### config.mk
export PLATFORM = ihp-sg13g2
export DESIGN_NAME = l4_perf_window
export DESIGN_NICKNAME = d
export VERILOG_FILES = /design/src/rtl/l4_perf_window_pkg.sv /design/src/rtl/l4_perf_wtimer.sv /design/src/rtl/l4_perf_window.sv
export SDC_FILE = /design/constraint.sdc
export NUM_CORES = 1
export LEC_CHECK = 0
export BUFFER_PORTS_ARGS = -buffer_cell sg13g2_buf_2
export CORE_MARGIN = 25
export CORE_UTILIZATION = 37
export DETAILED_ROUTE_END_ITERATION = 10
export GPL_TIMING_DRIVEN = 0
export REMOVE_ABC_BUFFERS = 1
export SLEW_MARGIN = 15
export SYNTH_ARGS = -nofsm -noshare
export SYNTH_HDL_FRONTEND = slang
export SYNTH_HIERARCHICAL = 1
export SYNTH_SLANG_ARGS = --single-unit
### constraint.sdc
create_clock -name clk -period 1.86 [get_ports clk]
set_clock_uncertainty 0.2 [all_clocks]
set_input_delay 0.186 -clock clk [delete_from_list [all_inputs] [get_ports clk]]
set_output_delay 0.186 -clock clk [all_outputs]
set_load 0.02 [all_outputs]
### src/rtl/l4_perf_window_pkg.sv
// Shared definitions for the performance measurement-window controller:
// state encoding, default timer width and the registered output bundle.
package l4_perf_window_pkg;

  // Default width of the window-limit value and the window timer.
  localparam int TBITS_DEF = 16;

  // Controller state encoding.
  typedef logic [1:0] state_t;
  localparam state_t ST_IDLE  = 2'd0;
  localparam state_t ST_ARMED = 2'd1;
  localparam state_t ST_RUN   = 2'd2;
  localparam state_t ST_DONE  = 2'd3;

  // Registered outputs toward the cycle counter and the status register.
  typedef struct packed {
    logic cnt_clr;
    logic cnt_en;
    logic busy;
    logic done;
    logic timed_out;
  } win_out_t;

  // True in the states where the window is armed or open.
  function automatic logic is_busy(input state_t s);
    return (s == ST_ARMED) || (s == ST_RUN);
  endfunction

endpackage

### src/rtl/l4_perf_wtimer.sv
// Window timer: TBITS up-counter with synchronous clear, count enable and a
// terminal flag that fires on the last allowed cycle of a limited window.
module l4_perf_wtimer
  import l4_perf_window_pkg::*;
#(
  parameter int TBITS = TBITS_DEF
) (
  input  logic             clk,
  input  logic             reset,
  input  logic             clr,
  input  logic             en,
  input  logic [TBITS-1:0] limit,
  output logic             tc
);

  localparam logic [TBITS-1:0] ONE = TBITS'(1);

  logic [TBITS-1:0] cnt_q, cnt_d;

  // Clear wins over enable; with limit 0 the counter simply wraps.
  always_comb begin
    cnt_d = cnt_q;
    if (clr)     cnt_d = '0;
    else if (en) cnt_d = cnt_q + ONE;
  end

  // Counter register.
  always_ff @(posedge clk or posedge reset) begin
    if (reset) cnt_q <= '0;
    else       cnt_q <= cnt_d;
  end

  // Terminal compare: current cycle is the L-th enabled cycle (value L-1).
  assign tc = (limit != '0) && (cnt_q == (limit - ONE));

endmodule

### src/rtl/l4_perf_window.sv
// Measurement-window controller. Converts host arm/abort and datapath
// start/stop events into a count-clear pulse and count-enable for the
// downstream cycle counter, with an optional cycle limit and sticky status.
// All outputs are registered and decoded from the next state, so they line
// up with the state the FSM enters at each edge.
module l4_perf_window
  import l4_perf_window_pkg::*;
#(
  parameter int TBITS = TBITS_DEF
) (
  input  logic             clk,
  input  logic             reset,
  input  logic             arm,
  input  logic             abort,
  input  logic             start_evt,
  input  logic             stop_evt,
  input  logic [TBITS-1:0] limit,
  output logic             cnt_clr,
  output logic             cnt_en,
  output logic             busy,
  output logic             done,
  output logic             timed_out
);

  state_t           state_q, state_d;
  win_out_t         out_q, out_d;
  logic [TBITS-1:0] limit_q, limit_d;

  logic arm_acc;      // arm accepted this cycle (IDLE/DONE, no abort)
  logic limit_hit;    // window closes on the limit this cycle
  logic tmr_tc;

  // Arm is only honoured when idle or finished; abort always overrides it.
  assign arm_acc   = arm && !abort && ((state_q == ST_IDLE) || (state_q == ST_DONE));
  // Stop on the limit cycle wins, so a timeout needs stop_evt low.
  assign limit_hit = (state_q == ST_RUN) && !abort && !stop_evt && tmr_tc;

  l4_perf_wtimer #(.TBITS(TBITS)) u_wtimer (
    .clk   (clk),
    .reset (reset),
    .clr   (arm_acc),
    .en    (state_q == ST_RUN),
    .limit (limit_q),
    .tc    (tmr_tc)
  );

  // State register.
  always_ff @(posedge clk or posedge reset) begin
    if (reset) state_q <= ST_IDLE;
    else       state_q <= state_d;
  end

  // Next-state logic.
  always_comb begin
    state_d = state_q;
    if (abort) begin
      state_d = ST_IDLE;
    end else begin
      case (state_q)
        ST_IDLE:  if (arm_acc) state_d = ST_ARMED;
        // stop_evt alone is ignored while waiting for the window to open.
        ST_ARMED: if (start_evt) state_d = stop_evt ? ST_DONE : ST_RUN;
        ST_RUN:   if (stop_evt || tmr_tc) state_d = ST_DONE;
        ST_DONE:  if (arm_acc) state_d = ST_ARMED;
        default:  state_d = ST_IDLE;
      endcase
    end
  end

  // Output decode from the next state; timed_out is sticky only while DONE holds.
  always_comb begin
    out_d           = '0;
    out_d.cnt_clr   = arm_acc;
    out_d.cnt_en    = (state_d == ST_RUN);
    out_d.busy      = is_busy(state_d);
    out_d.done      = (state_d == ST_DONE);
    out_d.timed_out = limit_hit ||
                      ((state_q == ST_DONE) && (state_d == ST_DONE) && out_q.timed_out);
  end

  // Limit is captured only when an arm is accepted.
  always_comb begin
    limit_d = limit_q;
    if (arm_acc) limit_d = limit;
  end

  // Output and limit registers.
  always_ff @(posedge clk or posedge reset) begin
    if (reset) begin
      out_q   <= '0;
      limit_q <= '0;
    end else begin
      out_q   <= out_d;
      limit_q <= limit_d;
    end
  end

  assign cnt_clr   = out_q.cnt_clr;
  assign cnt_en    = out_q.cnt_en;
  assign busy      = out_q.busy;
  assign done      = out_q.done;
  assign timed_out = out_q.timed_out;

endmodule

==> key figures, run 1 <==
Detailed routing
  • Drt drc: 0
  • Via density per instance: 5.844
  • Detailed Route Iter0 Violations: 122
  • Vias after detailed routing: 1,718
  • Wire length on Metal4: 42 um
  • Sum of routed wire segments on Metal2: 3941 um
  • Antenna Nets Post-Route: 0
  • First-pass detailed-route iteration total: 4
  • Length of routed Metal3 wiring: 2951 um
  • Per-cell routed wire length: 23.59 um
  • Final wirelength: 6936 um

Power
  • Internal power: 1.666 mW
  • Pwr dens: 433.1 nW/um2
  • Switching power: 0.4198 mW
  • Clk pwr share: 17.8%
  • Worst IR Drop VDD: 0.003353 V
  • Reg power frac: 65.0%
  • Cell leakage power: 355.2 nW
  • Fraction of power spent switching nets: 20.12%
  • Gate power share: 17.2%
  • Total power: 2.086 mW

Placed design
  • GPL Wtd Cong: 0.4832
  • Pre-CTS WS: -0.1608 ns
  • DP Wirelength: 5140 um
  • Number of input and output port buffers inserted: 26

Die
  • Standard cell core area: 10,100 um2
  • Tap Cells: 0
  • Height of the die: 153.2 um
  • Number of primary I/O pins: 27
  • X dimension of the die: 153.2 um
  • Die area: 23,470 um2
  • Number of rows in the core area: 26
  • Starting density of the core: 39.04%

Critical path
  • Setup CP Type: reg -> reg
  • Worst-path fanout max: 3
  • Buffering stage count on the worst path with inverters included: 1
  • Cells traversed along the worst timing path: or4_1 > or4_1 > nor4_2 > a221oi_1 > or4_1 > nor4_2 > buf_1 > a22oi_1 > nor3_1
  • Startpoint type of the worst setup path: register
  • Most used cell along the critical path: sg13g2_or4_1
  • Required time of the critical path: 1.77 ns
  • Crit path largest cell delay: 0.26 ns
  • Kind of capture point of the worst setup path: register
  • Critical Path AT: 1.77 ns
  • Worst path top cell family by delay: simple AND/OR/NAND/NOR gates
  • Crit-path slowest cell: sg13g2_or4_1

Yosys
  • Fraction of post-synthesis cell area in the top cell type by area: 48.48%
  • Syn Area/Cell: 18.08 um2
  • Number of storage elements in the synthesis netlist: 39
  • Cell types with the largest area share after synthesis: sg13g2_dfrbpq_1 (48%), sg13g2_xnor2_1 (5.9%), sg13g2_nor2_1 (5.7%)
  • Synthesized netlist cell count: 218
  • Most frequent cell after synthesis: sg13g2_dfrbpq_1
  • Cell type with the largest total area after synthesis: sg13g2_dfrbpq_1
  • Post-synth top flop: sg13g2_dfrbpq_1
  • Share of the yosys chip area belonging to registers: 48.48%
  • Area of the mapped netlist: 3941 um2
  • Count of distinct cell types in the synthesized netlist: 32
  • Leading post-synthesis cells by instance count: sg13g2_dfrbpq_1 (39), sg13g2_nor2_1 (31), sg13g2_nand2_1 (16), sg13g2_xnor2_1 (16), sg13g2_xor2_1 (13)
  • Count of warnings emitted by yosys: 4

Final layout
  • Final Net Count: 317
  • Register area: 1931 um2
  • Area of the multi-input gates: 1980 um2
  • Fraction of final layout cells sized beyond drive strength 1: 23.47%
  • Fin util: 47.72%
  • # diodes: 0
  • Layout Area Growth over Synthesis: 22.24%
  • Filler cell count in the final layout: 588

Timing
  • Final setup violating endpoints: 0
  • Setup slack after layout: 0.003355 ns
  • Final hold violation count: 0
  • Tightest Pin Transition: 0.2752 ns
  • Max Freq: 538.6 MHz
  • Max Slew Vio Count: 0
  • Number of max-fanout violations in the final report: 0
  • Final Critical Period: 1.857 ns
  • Unrepaired setup endpoints after global routing: true
  • Final period util: 99.82%
  • Rel. slew slack: 89.02%

Clock network
  • Clock Sinks: 39
  • Cell at the root of the clock tree: sg13g2_buf_4
  • CTS tree: done
  • Worst-case clock buffer depth: 2
  • H-tree level count: 3
  • Clock slew at reported path FFs: 0.04 ns
  • Number of buffers added by the clock tree synthesis step: 9
  • Clock network latency to the later pin of the worst-skew pair: 0.24 ns

GRT
  • Congestion Overflow GR: 0
  • GRT Resource Usage Total: 4.180%
  • Wire length of the first global-routing pass: 10,900 um
  • Vias in the first global route: 1,776
  • Maximum number of pins on one net before global-route repair: 9
  • Initial antenna violation count: 0

Hold path
  • HP Class: in -> reg

Run
  • Max-cap violation count: 0

Outcome
  • Status: complete, no violations
## registers in the layout, indices dropped and copies added, names as in the netlist
signal / cells
timed_out: 1
state_q: 2
limit_q: 16
cnt_clr: 1
done: 1
u_wtimer/cnt_q: 16
busy: 1
cnt_en: 1
## power by group through the flow
stage	logic [mW]	registers, mW	clock network [mW]
2_1_floorplan	0.242	1.34	0
3_3_place_gp	0.293	1.36	0
3_5_place_dp	0.309	1.36	0
4_1_cts	0.341	1.35	0.381
5_1_grt	0.395	1.37	0.417
6_report	0.360	1.36	0.371
## final timing paths
| path | start | endpoint | slack, ns | depth (start not counted) |
|---|---|---|---|---|
| worst min register to register | timed_out$_DFF_PP0_ | timed_out$_DFF_PP0_ | 0.12 | 2 |
| worst min-delay path | arm | timed_out$_DFF_PP0_ | 0.01 | 4 |
| max in group asynchronous | reset | state_q[0]$_DFF_PP0_ | 0.88 | 4 |
| min in group asynchronous | reset | limit_q[3]$_DFFE_PP0P_ | 0.03 | 2 |
| worst max register to register | limit_q[6]$_DFFE_PP0P_ | timed_out$_DFF_PP0_ | 0.003 | 9 |
| worst max-delay path | limit_q[6]$_DFFE_PP0P_ | timed_out$_DFF_PP0_ | 0.003 | 9 |
## final cells by class
type | instances | share of cell area (%)
Clock buffer | 9 | 2.712
Multi-Input combinational cell | 168 | 41.09
Sequential cell | 39 | 40.08
Clock inverter | 1 | 0.1130
Inverter | 9 | 1.017
Timing Repair Buffer | 68 | 14.99
## per-stage QoR
step,std cells,hold slack (ns),instance area (um2),TNS (ns)
4_1_cts,288,0.002192,4756,-0.01443
5_1_grt,294,0.009010,4817,-0.3729
3_3_place_gp,242,0.1026,4146,-3.080
6_report,294,0.01289,4817,0
2_1_floorplan,216,0.04175,3910,0
3_5_place_dp,253,0.1080,4226,-0.8378
## placed cells by master, fill, tap and decap left out
| cell | synthesis | routed |
|---|---|---|
| sg13g2_a22oi_1 | 5 | 5 |
| sg13g2_and3_1 | 3 | 3 |
| sg13g2_or4_1 | 5 | 5 |
| sg13g2_nand2b_2 | 1 | 1 |
| sg13g2_buf_2 | 0 | 27 |
| sg13g2_nor2b_2 | 2 | 3 |
| sg13g2_nor4_2 | 2 | 2 |
| sg13g2_buf_4 | 0 | 10 |
| sg13g2_nor4_1 | 2 | 2 |
| sg13g2_nor2_1 | 31 | 31 |
| sg13g2_mux2_1 | 12 | 12 |
| sg13g2_or2_2 | 1 | 1 |
| sg13g2_dfrbpq_2 | 0 | 11 |
| sg13g2_xnor2_1 | 16 | 16 |
| sg13g2_and2_1 | 3 | 3 |
| sg13g2_and4_1 | 2 | 2 |
| sg13g2_nand3_1 | 3 | 3 |
| sg13g2_nand3b_1 | 5 | 5 |
| sg13g2_nand2_2 | 0 | 1 |
| sg13g2_a221oi_1 | 4 | 4 |
| sg13g2_or2_1 | 2 | 2 |
| sg13g2_nor2b_1 | 8 | 7 |
| sg13g2_nand2b_1 | 3 | 3 |
| sg13g2_nor3_1 | 6 | 3 |
| sg13g2_xor2_1 | 13 | 13 |
| sg13g2_inv_1 | 9 | 10 |
| sg13g2_dlygate4sd3_1 | 0 | 19 |
| sg13g2_dfrbpq_1 | 39 | 28 |
| sg13g2_nor3_2 | 2 | 5 |
| sg13g2_buf_1 | 1 | 21 |
| sg13g2_a21oi_1 | 7 | 7 |
| sg13g2_and4_2 | 1 | 1 |
| sg13g2_mux2_2 | 7 | 7 |
| sg13g2_nand2_1 | 16 | 15 |
| sg13g2_nand4_1 | 3 | 3 |
| sg13g2_o21ai_1 | 3 | 3 |
## what timing repair did
item	CTS	global route
hold buffers	19	0
gates resized for setup	8	9
pin swaps	8	3
setup endpoints to repair	11	8
setup buffers	6	6
endpoints found under the hold margin	22	0
## logic make-up (layout without fill, tap and decap cells)
family          count (synthesis)  after routing  share of synthesized area (%)
mux                            19             19                          9.070
flops                          39             39                          48.48
compound gates                 19             19                          5.152
buf+inv                        11             87                          2.026
simple gates                  101            101                          24.59
xor+xnor                       29             29                          10.68
## worst min-delay path, delay by kind of cell
kind	cells	cell delay (ns)
buffers and inverters	1	0.08
AO/OA/AOI/OAI	1	0.07
AND/OR/NAND/NOR	2	0.08
## routing by layer
metal / global-route usage, % / up-vias / share of wire, %
Metal1: - / 942 / -
Metal2: 10.59 / 759 / 57
Metal3: 6.583 / 17 / 43
Metal4: 0 / 0 / 0.61
Metal5: 0 / - / 0
(Power assumes the default switching activity.)
==> run 2, diff against run 1 <==
==> constraint.sdc (replaced) <==
create_clock -name clk -period 2.35 [get_ports clk]
set_clock_uncertainty 0.2 [all_clocks]
set_input_delay 0.235 -clock clk [delete_from_list [all_inputs] [get_ports clk]]
set_output_delay 0.235 -clock clk [all_outputs]
set_load 0.02 [all_outputs]
==> run 2 against run 1 <==
  * Flip-flop and latch count stayed put
  * Non-clock buffer count is 14 lower
  * Worst hold slack better by 0.017 ns
  * Largest cell class unchanged
  * Design area is 3.7% lower
  * Global-route usage is 0.059 points lower
  * Maximum frequency is 7.5% lower
  * Critical endpoint is now done$_DFF_PP0_
  * Critical path depth stayed put
  * Combinational power is 27% lower
  * Routed wire length is 3.8% lower
  * First-iteration DRC count is 6.6% higher
  * Sequential power is 22% lower
==> key figures, run 2 (synthesis results as in run 1) <==
Clock network
  • Clock network latency to the later pin of the worst-skew pair: 0.23 ns (was 0.24 ns)
  • Number of post-CTS setup repair buffers: 0 (was 6)
  • Worst-case clock buffer depth: 2 (unchanged)
  • PostCTS Resize Cnt: 0 (was 8)
  • Cell at the root of the clock tree: sg13g2_buf_4 (unchanged)
  • Clock Sinks: 39 (unchanged)
  • CTS tree: done (unchanged)
  • H-tree level count: 3 (unchanged)
  • Clock slew at reported path FFs: 0.04 ns (about the same)
  • Number of buffers added by the clock tree synthesis step: 9 (unchanged)

Detailed routing
  • First-pass detailed-route iteration total: 4 (unchanged)
  • Final wirelength: 6674 um (was 6936 um)
  • Drt drc: 0 (unchanged)
  • Detailed Route Iter0 Violations: 130 (was 122)
  • Antenna Nets Post-Route: 0 (unchanged)
  • Per-cell routed wire length: 23.84 um (was 23.59 um)
  • Via density per instance: 5.968 (was 5.844)
  • Vias after detailed routing: 1,671 (was 1,718)

Critical path
  • Timing startpoint of the critical path: limit_q[1]$_DFFE_PP0P_ (was limit_q[6]$_DFFE_PP0P_)
  • Setup slack, reg-to-reg: 0.34 ns (was 0.003 ns)
  • Count of cells along the worst register-to-register path: 9 (unchanged)
  • Cells traversed along the worst timing path: or4_1 > or4_1 > nor4_2 > a221oi_1 > or4_1 > nor4_2 > nor2b_1 > nand2_1 > and4_1 (was or4_1 > or4_1 > nor4_2 > a221oi_1 > or4_1 > nor4_2 > buf_1 > a22oi_1 > nor3_1)
  • Critical Path AT: 1.93 ns (was 1.77 ns)
  • Most used cell along the critical path: sg13g2_or4_1 (unchanged)
  • Reg-to-reg startpoint: limit_q[1]$_DFFE_PP0P_ (was limit_q[6]$_DFFE_PP0P_)
  • Cell depth of the worst setup path: 9 (unchanged)
  • Startpoint type of the worst setup path: register (unchanged)
  • Worst path top cell family by delay: simple AND/OR/NAND/NOR gates (unchanged)
  • Setup CP Type: reg -> reg (unchanged)
  • Required time of the critical path: 2.27 ns (was 1.77 ns)
  • Buffering stage count on the worst path with inverters included: 0 (was 1)
  • Crit-path slowest cell: sg13g2_or4_1 (unchanged)
  • Crit path largest cell delay: 0.26 ns (about the same)
  • Worst-path fanout max: 7 (was 3)
  • Kind of capture point of the worst setup path: register (unchanged)

Hold path
  • Cell count of the worst hold path: 3 (was 4)
  • Hold_sp: start_evt (was arm)
  • HP Class: in -> reg (unchanged)

Placed design
  • GPL Wtd Cong: 0.4832 (unchanged)
  • Number of input and output port buffers inserted: 26 (unchanged)
  • DP Wirelength: 5140 um (unchanged)

Timing
  • Accumulated negative setup slack: 0 ns (unchanged)
  • Final Critical Period: 2.007 ns (was 1.857 ns)
  • Hold slack final: 0.02960 ns (was 0.01289 ns)
  • Max Freq: 498.3 MHz (was 538.6 MHz)
  • Rel. slew slack: 83.14% (was 89.02%)
  • Final hold violation count: 0 (unchanged)
  • Tightest Pin Transition: 0.4228 ns (was 0.2752 ns)
  • Unrepaired setup endpoints after global routing: false (was true)
  • Number of max-fanout violations in the final report: 0 (unchanged)
  • Max Slew Vio Count: 0 (unchanged)
  • Final setup violating endpoints: 0 (unchanged)
  • Final period util: 85.40% (was 99.82%)

GRT
  • Congestion Overflow GR: 0 (unchanged)
  • Global routing usage on Metal3: 6.479% (was 6.583%)
  • Metal2 Use GR: 10.45% (was 10.59%)
  • Wire length of the first global-routing pass: 10,680 um (was 10,900 um)
  • Initial antenna violation count: 0 (unchanged)
  • Highest-utilization routing layer at the global route stage: Metal2 (unchanged)
  • GRT Resource Usage Total: 4.121% (was 4.180%)
  • Maximum number of pins on one net before global-route repair: 9 (unchanged)
  • Vias in the first global route: 1,718 (was 1,776)
  • Fraction of Metal4 tracks used by global routing: 0% (unchanged)

Final layout
  • Register area: 1911 um2 (was 1931 um2)
  • Fraction of final layout cells sized beyond drive strength 1: 18.21% (was 23.47%)
  • Layout Area Growth over Synthesis: 17.73% (was 22.24%)
  • Most common cell after layout, fill and taps aside: sg13g2_dfrbpq_1 (was sg13g2_nor2_1)
  • Registers with the highest flip-flop counts: limit_q x16, u_wtimer/cnt_q x16, state_q x2 (unchanged)
  • # diodes: 0 (unchanged)
  • Final Net Count: 303 (was 317)
  • Area of the multi-input gates: 1950 um2 (was 1980 um2)
  • Commonest cells after routing, fill and taps aside: sg13g2_dfrbpq_1 (39), sg13g2_nor2_1 (31), sg13g2_buf_2 (26) (was sg13g2_nor2_1 (31), sg13g2_dfrbpq_1 (28), sg13g2_buf_2 (27))
  • Fin util: 45.96% (was 47.72%)
  • Filler cell count in the final layout: 588 (unchanged)

Die
  • Number of rows in the core area: 26 (unchanged)
  • Die area: 23,470 um2 (unchanged)
  • Starting density of the core: 39.04% (unchanged)
  • Tap Cells: 0 (unchanged)
  • Standard cell core area: 10,100 um2 (unchanged)
  • Height of the die: 153.2 um (unchanged)
  • Number of primary I/O pins: 27 (unchanged)
  • X dimension of the die: 153.2 um (unchanged)

Run
  • Max-cap violation count: 0 (unchanged)

Power
  • Worst IR Drop VDD: 0.002641 V (was 0.003353 V)
  • Cell leakage power: 366.7 nW (was 355.2 nW)
  • Total power: 1.619 mW (was 2.086 mW)
  • Pwr dens: 349.0 nW/um2 (was 433.1 nW/um2)

Outcome
  • Status: complete, no violations (unchanged)
[run 2: worst paths after layout]
| path | endpoint |
|---|---|
| setup / recovery | done$_DFF_PP0_ |
| hold / removal | cnt_en$_DFF_PP0_ |
| hold reg to reg | timed_out$_DFF_PP0_ |
| setup reg to reg | done$_DFF_PP0_ |
| max in group asynchronous | state_q[0]$_DFF_PP0_ |
| min in group asynchronous | limit_q[3]$_DFFE_PP0P_ |
[run 2: power breakdown]
part | switching [mW] | internal, mW | total, mW
combinational | 0.108 | 0.154 | 0.262
sequential | 0.0646 | 1.00 | 1.06
clock | 0.151 | 0.141 | 0.293
total | 0.324 | 1.30 | 1.62
[run 2: what timing repair did]
item	4_1_cts	5_1_grt
endpoints found under the setup margin	0	0
endpoints found under the hold margin	19	0
hold buffers	17	0
[run 2: final cells by class]
| cell class | count | share of cell area [%] |
|---|---|---|
| Clock buffer | 9 | 2.816 |
| Clock inverter | 1 | 0.1173 |
| Inverter | 9 | 1.056 |
| Multi-Input combinational cell | 168 | 42.04 |
| Sequential cell | 39 | 41.18 |
| Timing Repair Buffer | 54 | 12.79 |
[run 2: metal layers]
| metal | vias to the layer above | wire, um |
|---|---|---|
| Metal4 | 0 | 44 |
| Metal5 | - | 0 |
| Metal1 | 914 | - |
| Metal3 | 17 | 2894 |
| Metal2 | 740 | 3735 |
[run 2: per-stage QoR]
stage / setup slack [ns] / area [um2] / cells
after floorplan: 0.5440 / 3910 / 216
after global placement: 0.2706 / 4146 / 242
after detailed placement: 0.3292 / 4226 / 253
after CTS: 0.3226 / 4639 / 280
after global routing: 0.1757 / 4639 / 280
final: 0.3431 / 4639 / 280
[run 2: worst register-to-register path, stage delays in order (launching register included)]
cell and delay, ns:
sg13g2_dfrbpq_1 0.24, sg13g2_or4_1 0.26, sg13g2_or4_1 0.26, sg13g2_nor4_2 0.13
sg13g2_a221oi_1 0.06, sg13g2_or4_1 0.24, sg13g2_nor4_2 0.18, sg13g2_nor2b_1 0.08
sg13g2_nand2_1 0.07, sg13g2_and4_1 0.16
==> run 3, diff against run 2 <==
--- a/config.mk
+++ b/config.mk
@@ -8,6 +8,7 @@
 export BUFFER_PORTS_ARGS = -buffer_cell sg13g2_buf_2
 export CORE_MARGIN = 25
 export CORE_UTILIZATION = 37
+export CTS_BUF_LIST = sg13g2_buf_8
 export DETAILED_ROUTE_END_ITERATION = 10
 export GPL_TIMING_DRIVEN = 0
 export REMOVE_ABC_BUFFERS = 1
==> run 3 against run 2 <==
  * Register-to-register slack barely moved
  * Combinational power shrank 7%
  * Total power grew 9.1%
  * Via count is 3.5% lower
  * First-iteration DRC count fell by 8.5%
  * Critical path depth unchanged
  * Non-clock buffer count fell by 17
==> key figures, run 3 (synthesis results as in run 1) <==
GRT
  • Vias in the first global route: 1,673 (was 1,718)
  • GRT Resource Usage Total: 4.134% (was 4.121%)
  • Initial antenna violation count: 0 (unchanged)
  • Congestion Overflow GR: 0 (unchanged)
  • Maximum number of pins on one net before global-route repair: 9 (unchanged)
  • Wire length of the first global-routing pass: 10,560 um (was 10,680 um)

Die
  • Height of the die: 153.2 um (unchanged)
  • Number of rows in the core area: 26 (unchanged)
  • Number of primary I/O pins: 27 (unchanged)
  • X dimension of the die: 153.2 um (unchanged)
  • Starting density of the core: 39.04% (unchanged)
  • Tap Cells: 0 (unchanged)
  • Die area: 23,470 um2 (unchanged)
  • Standard cell core area: 10,100 um2 (unchanged)

Final layout
  • # diodes: 0 (unchanged)
  • Register area: 1911 um2 (unchanged)
  • Area of the multi-input gates: 1950 um2 (unchanged)
  • Post-layout instance count excluding filler cells: 263 (was 280)
  • Registers with the highest flip-flop counts: limit_q x16, u_wtimer/cnt_q x16, state_q x2 (unchanged)
  • Most common cell after layout, fill and taps aside: sg13g2_dfrbpq_1 (unchanged)
  • Final Net Count: 286 (was 303)
  • Fraction of final layout cells sized beyond drive strength 1: 19.39% (was 18.21%)
  • Filler cell count in the final layout: 597 (was 588)
  • Commonest cells after routing, fill and taps aside: sg13g2_dfrbpq_1 (39), sg13g2_nor2_1 (31), sg13g2_buf_2 (26) (unchanged)
  • Layout Area Growth over Synthesis: 12.75% (was 17.73%)

Placed design
  • Placed cells: 253 (unchanged)
  • Number of input and output port buffers inserted: 26 (unchanged)
  • DP Wirelength: 5140 um (unchanged)
  • GPL Wtd Cong: 0.4832 (unchanged)

Hold path
  • Hold_sp: abort (was start_evt)
  • HP Class: in -> reg (unchanged)

Clock network
  • Number of buffers added by the clock tree synthesis step: 9 (unchanged)
  • Clock Sinks: 39 (unchanged)
  • Worst-case clock buffer depth: 2 (unchanged)
  • PostCTS Resize Cnt: 0 (unchanged)
  • Hold-fix buffers, CTS: 0 (was 17)
  • Cell at the root of the clock tree: sg13g2_buf_8 (was sg13g2_buf_4)
  • Number of post-CTS setup repair buffers: 0 (unchanged)
  • Clock network latency to the later pin of the worst-skew pair: 0.17 ns (was 0.23 ns)
  • H-tree level count: 3 (unchanged)
  • CTS tree: done (unchanged)
  • Clock slew at reported path FFs: 0.03 ns (was 0.04 ns)

Critical path
  • Crit path largest cell delay: 0.26 ns (about the same)
  • Worst-path fanout max: 7 (unchanged)
  • Worst path top cell family by delay: simple AND/OR/NAND/NOR gates (unchanged)
  • Cells traversed along the worst timing path: or4_1 > or4_1 > nor4_2 > a221oi_1 > or4_1 > nor4_2 > nor2b_1 > nand2_1 > and4_1 (unchanged)
  • Setup slack, reg-to-reg: 0.35 ns (was 0.34 ns)
  • Reg-to-reg startpoint: limit_q[1]$_DFFE_PP0P_ (unchanged)
  • Count of cells along the worst register-to-register path: 9 (unchanged)
  • Kind of capture point of the worst setup path: register (unchanged)
  • Buffering stage count on the worst path with inverters included: 0 (unchanged)
  • Crit-path slowest cell: sg13g2_or4_1 (unchanged)
  • Cell depth of the worst setup path: 9 (unchanged)
  • Capturing point of the worst reg2reg path: done$_DFF_PP0_ (unchanged)
  • Critical Path AT: 1.86 ns (was 1.93 ns)
  • Most used cell along the critical path: sg13g2_or4_1 (unchanged)
  • Required time of the critical path: 2.21 ns (was 2.27 ns)
  • Crit path capture: done$_DFF_PP0_ (unchanged)
  • Timing startpoint of the critical path: limit_q[1]$_DFFE_PP0P_ (unchanged)
  • Setup CP Type: reg -> reg (unchanged)
  • Startpoint type of the worst setup path: register (unchanged)

Power
  • Cell leakage power: 377.0 nW (was 366.7 nW)
  • Total power: 1.767 mW (was 1.619 mW)
  • Worst IR Drop VDD: 0.003373 V (was 0.002641 V)
  • Pwr dens: 397.7 nW/um2 (was 349.0 nW/um2)

Timing
  • Tightest Pin Transition: 0.4260 ns (was 0.4228 ns)
  • Final hold violation count: 0 (unchanged)
  • Final Critical Period: 2.000 ns (was 2.007 ns)
  • Max Freq: 500.0 MHz (was 498.3 MHz)
  • Unrepaired setup endpoints after global routing: false (unchanged)
  • Accumulated negative setup slack: 0 ns (unchanged)
  • Final setup violating endpoints: 0 (unchanged)
  • Number of max-fanout violations in the final report: 0 (unchanged)
  • Hold slack final: 0.01469 ns (was 0.02960 ns)
  • Max Slew Vio Count: 0 (unchanged)
  • Final period util: 85.11% (was 85.40%)
  • Rel. slew slack: 83.01% (was 83.14%)

Detailed routing
  • Detailed Route Iter0 Violations: 119 (was 130)
  • Antenna Nets Post-Route: 0 (unchanged)
  • Via density per instance: 6.133 (was 5.968)
  • Per-cell routed wire length: 25.16 um (was 23.84 um)
  • Drt drc: 0 (unchanged)
  • First-pass detailed-route iteration total: 4 (unchanged)
  • Vias after detailed routing: 1,613 (was 1,671)
  • Final wirelength: 6618 um (was 6674 um)

Outcome
  • Status: complete, no violations (unchanged)

Run
  • Max-cap violation count: 0 (unchanged)
## run 3: changes by cell type in the layout (fill, tap and decap cells not counted)
| cell | before | now |
|---|---|---|
| sg13g2_buf_8 | 0 | 9 |
| sg13g2_dlygate4sd3_1 | 17 | 0 |
| sg13g2_buf_4 | 9 | 0 |
## run 3: through the flow
step | setup slack (ns) | utilization, % | cell area, um2
global placement | 0.2706 | 41.07 | 4146
finish | 0.3500 | 44.02 | 4443
CTS | 0.3249 | 44.02 | 4443
floorplan | 0.5440 | - | 3910
detailed placement | 0.3292 | 41.86 | 4226
global route | 0.1787 | 44.02 | 4443
## run 3: worst min-delay path by stage
| stage | endpoint | slack (ns) | cells after the start |
|---|---|---|---|
| 6_report | cnt_en$_DFF_PP0_ | 0.01 | 2 |
| 5_1_grt | cnt_en$_DFF_PP0_ | 0.006 | 2 |
| 4_1_cts | timed_out$_DFF_PP0_ | 0.004 | 2 |
| 3_5_place_dp | timed_out$_DFF_PP0_ | 0.11 | 2 |
| 3_3_place_gp | timed_out$_DFF_PP0_ | 0.10 | 2 |
| 2_1_floorplan | busy$_DFF_PP0_ | 0.09 | 1 |
## run 3: layout make-up
class | count | area share (%)
multi-input combinational | 168 | 43.90
sequential | 39 | 43.00
timing repair buffer | 37 | 7.105
clock buffer | 9 | 4.777
inverter | 9 | 1.102
clock inverter | 1 | 0.1225
## run 3: layer usage
layer   GRT usage [%]  vias up  wire length [um]
Metal1              -      882                 -
Metal2          10.66      698              3617
Metal3          6.360       31              2843
Metal4              0        2               154
Metal5              0        -                 2
## run 3: where the power goes
group | switching, mW | total, mW | internal [mW]
Combinational | 0.105 | 0.244 | 0.139
Clock | 0.172 | 0.454 | 0.282
Sequential | 0.0653 | 1.07 | 1.00
Total | 0.343 | 1.77 | 1.42
## run 3: worst register-to-register path: cells and delay by family, from the launching register on
kind            cells  stage delay [ns]
simple gates        8             1.38
compound gates      1             0.06
flops               1             0.23
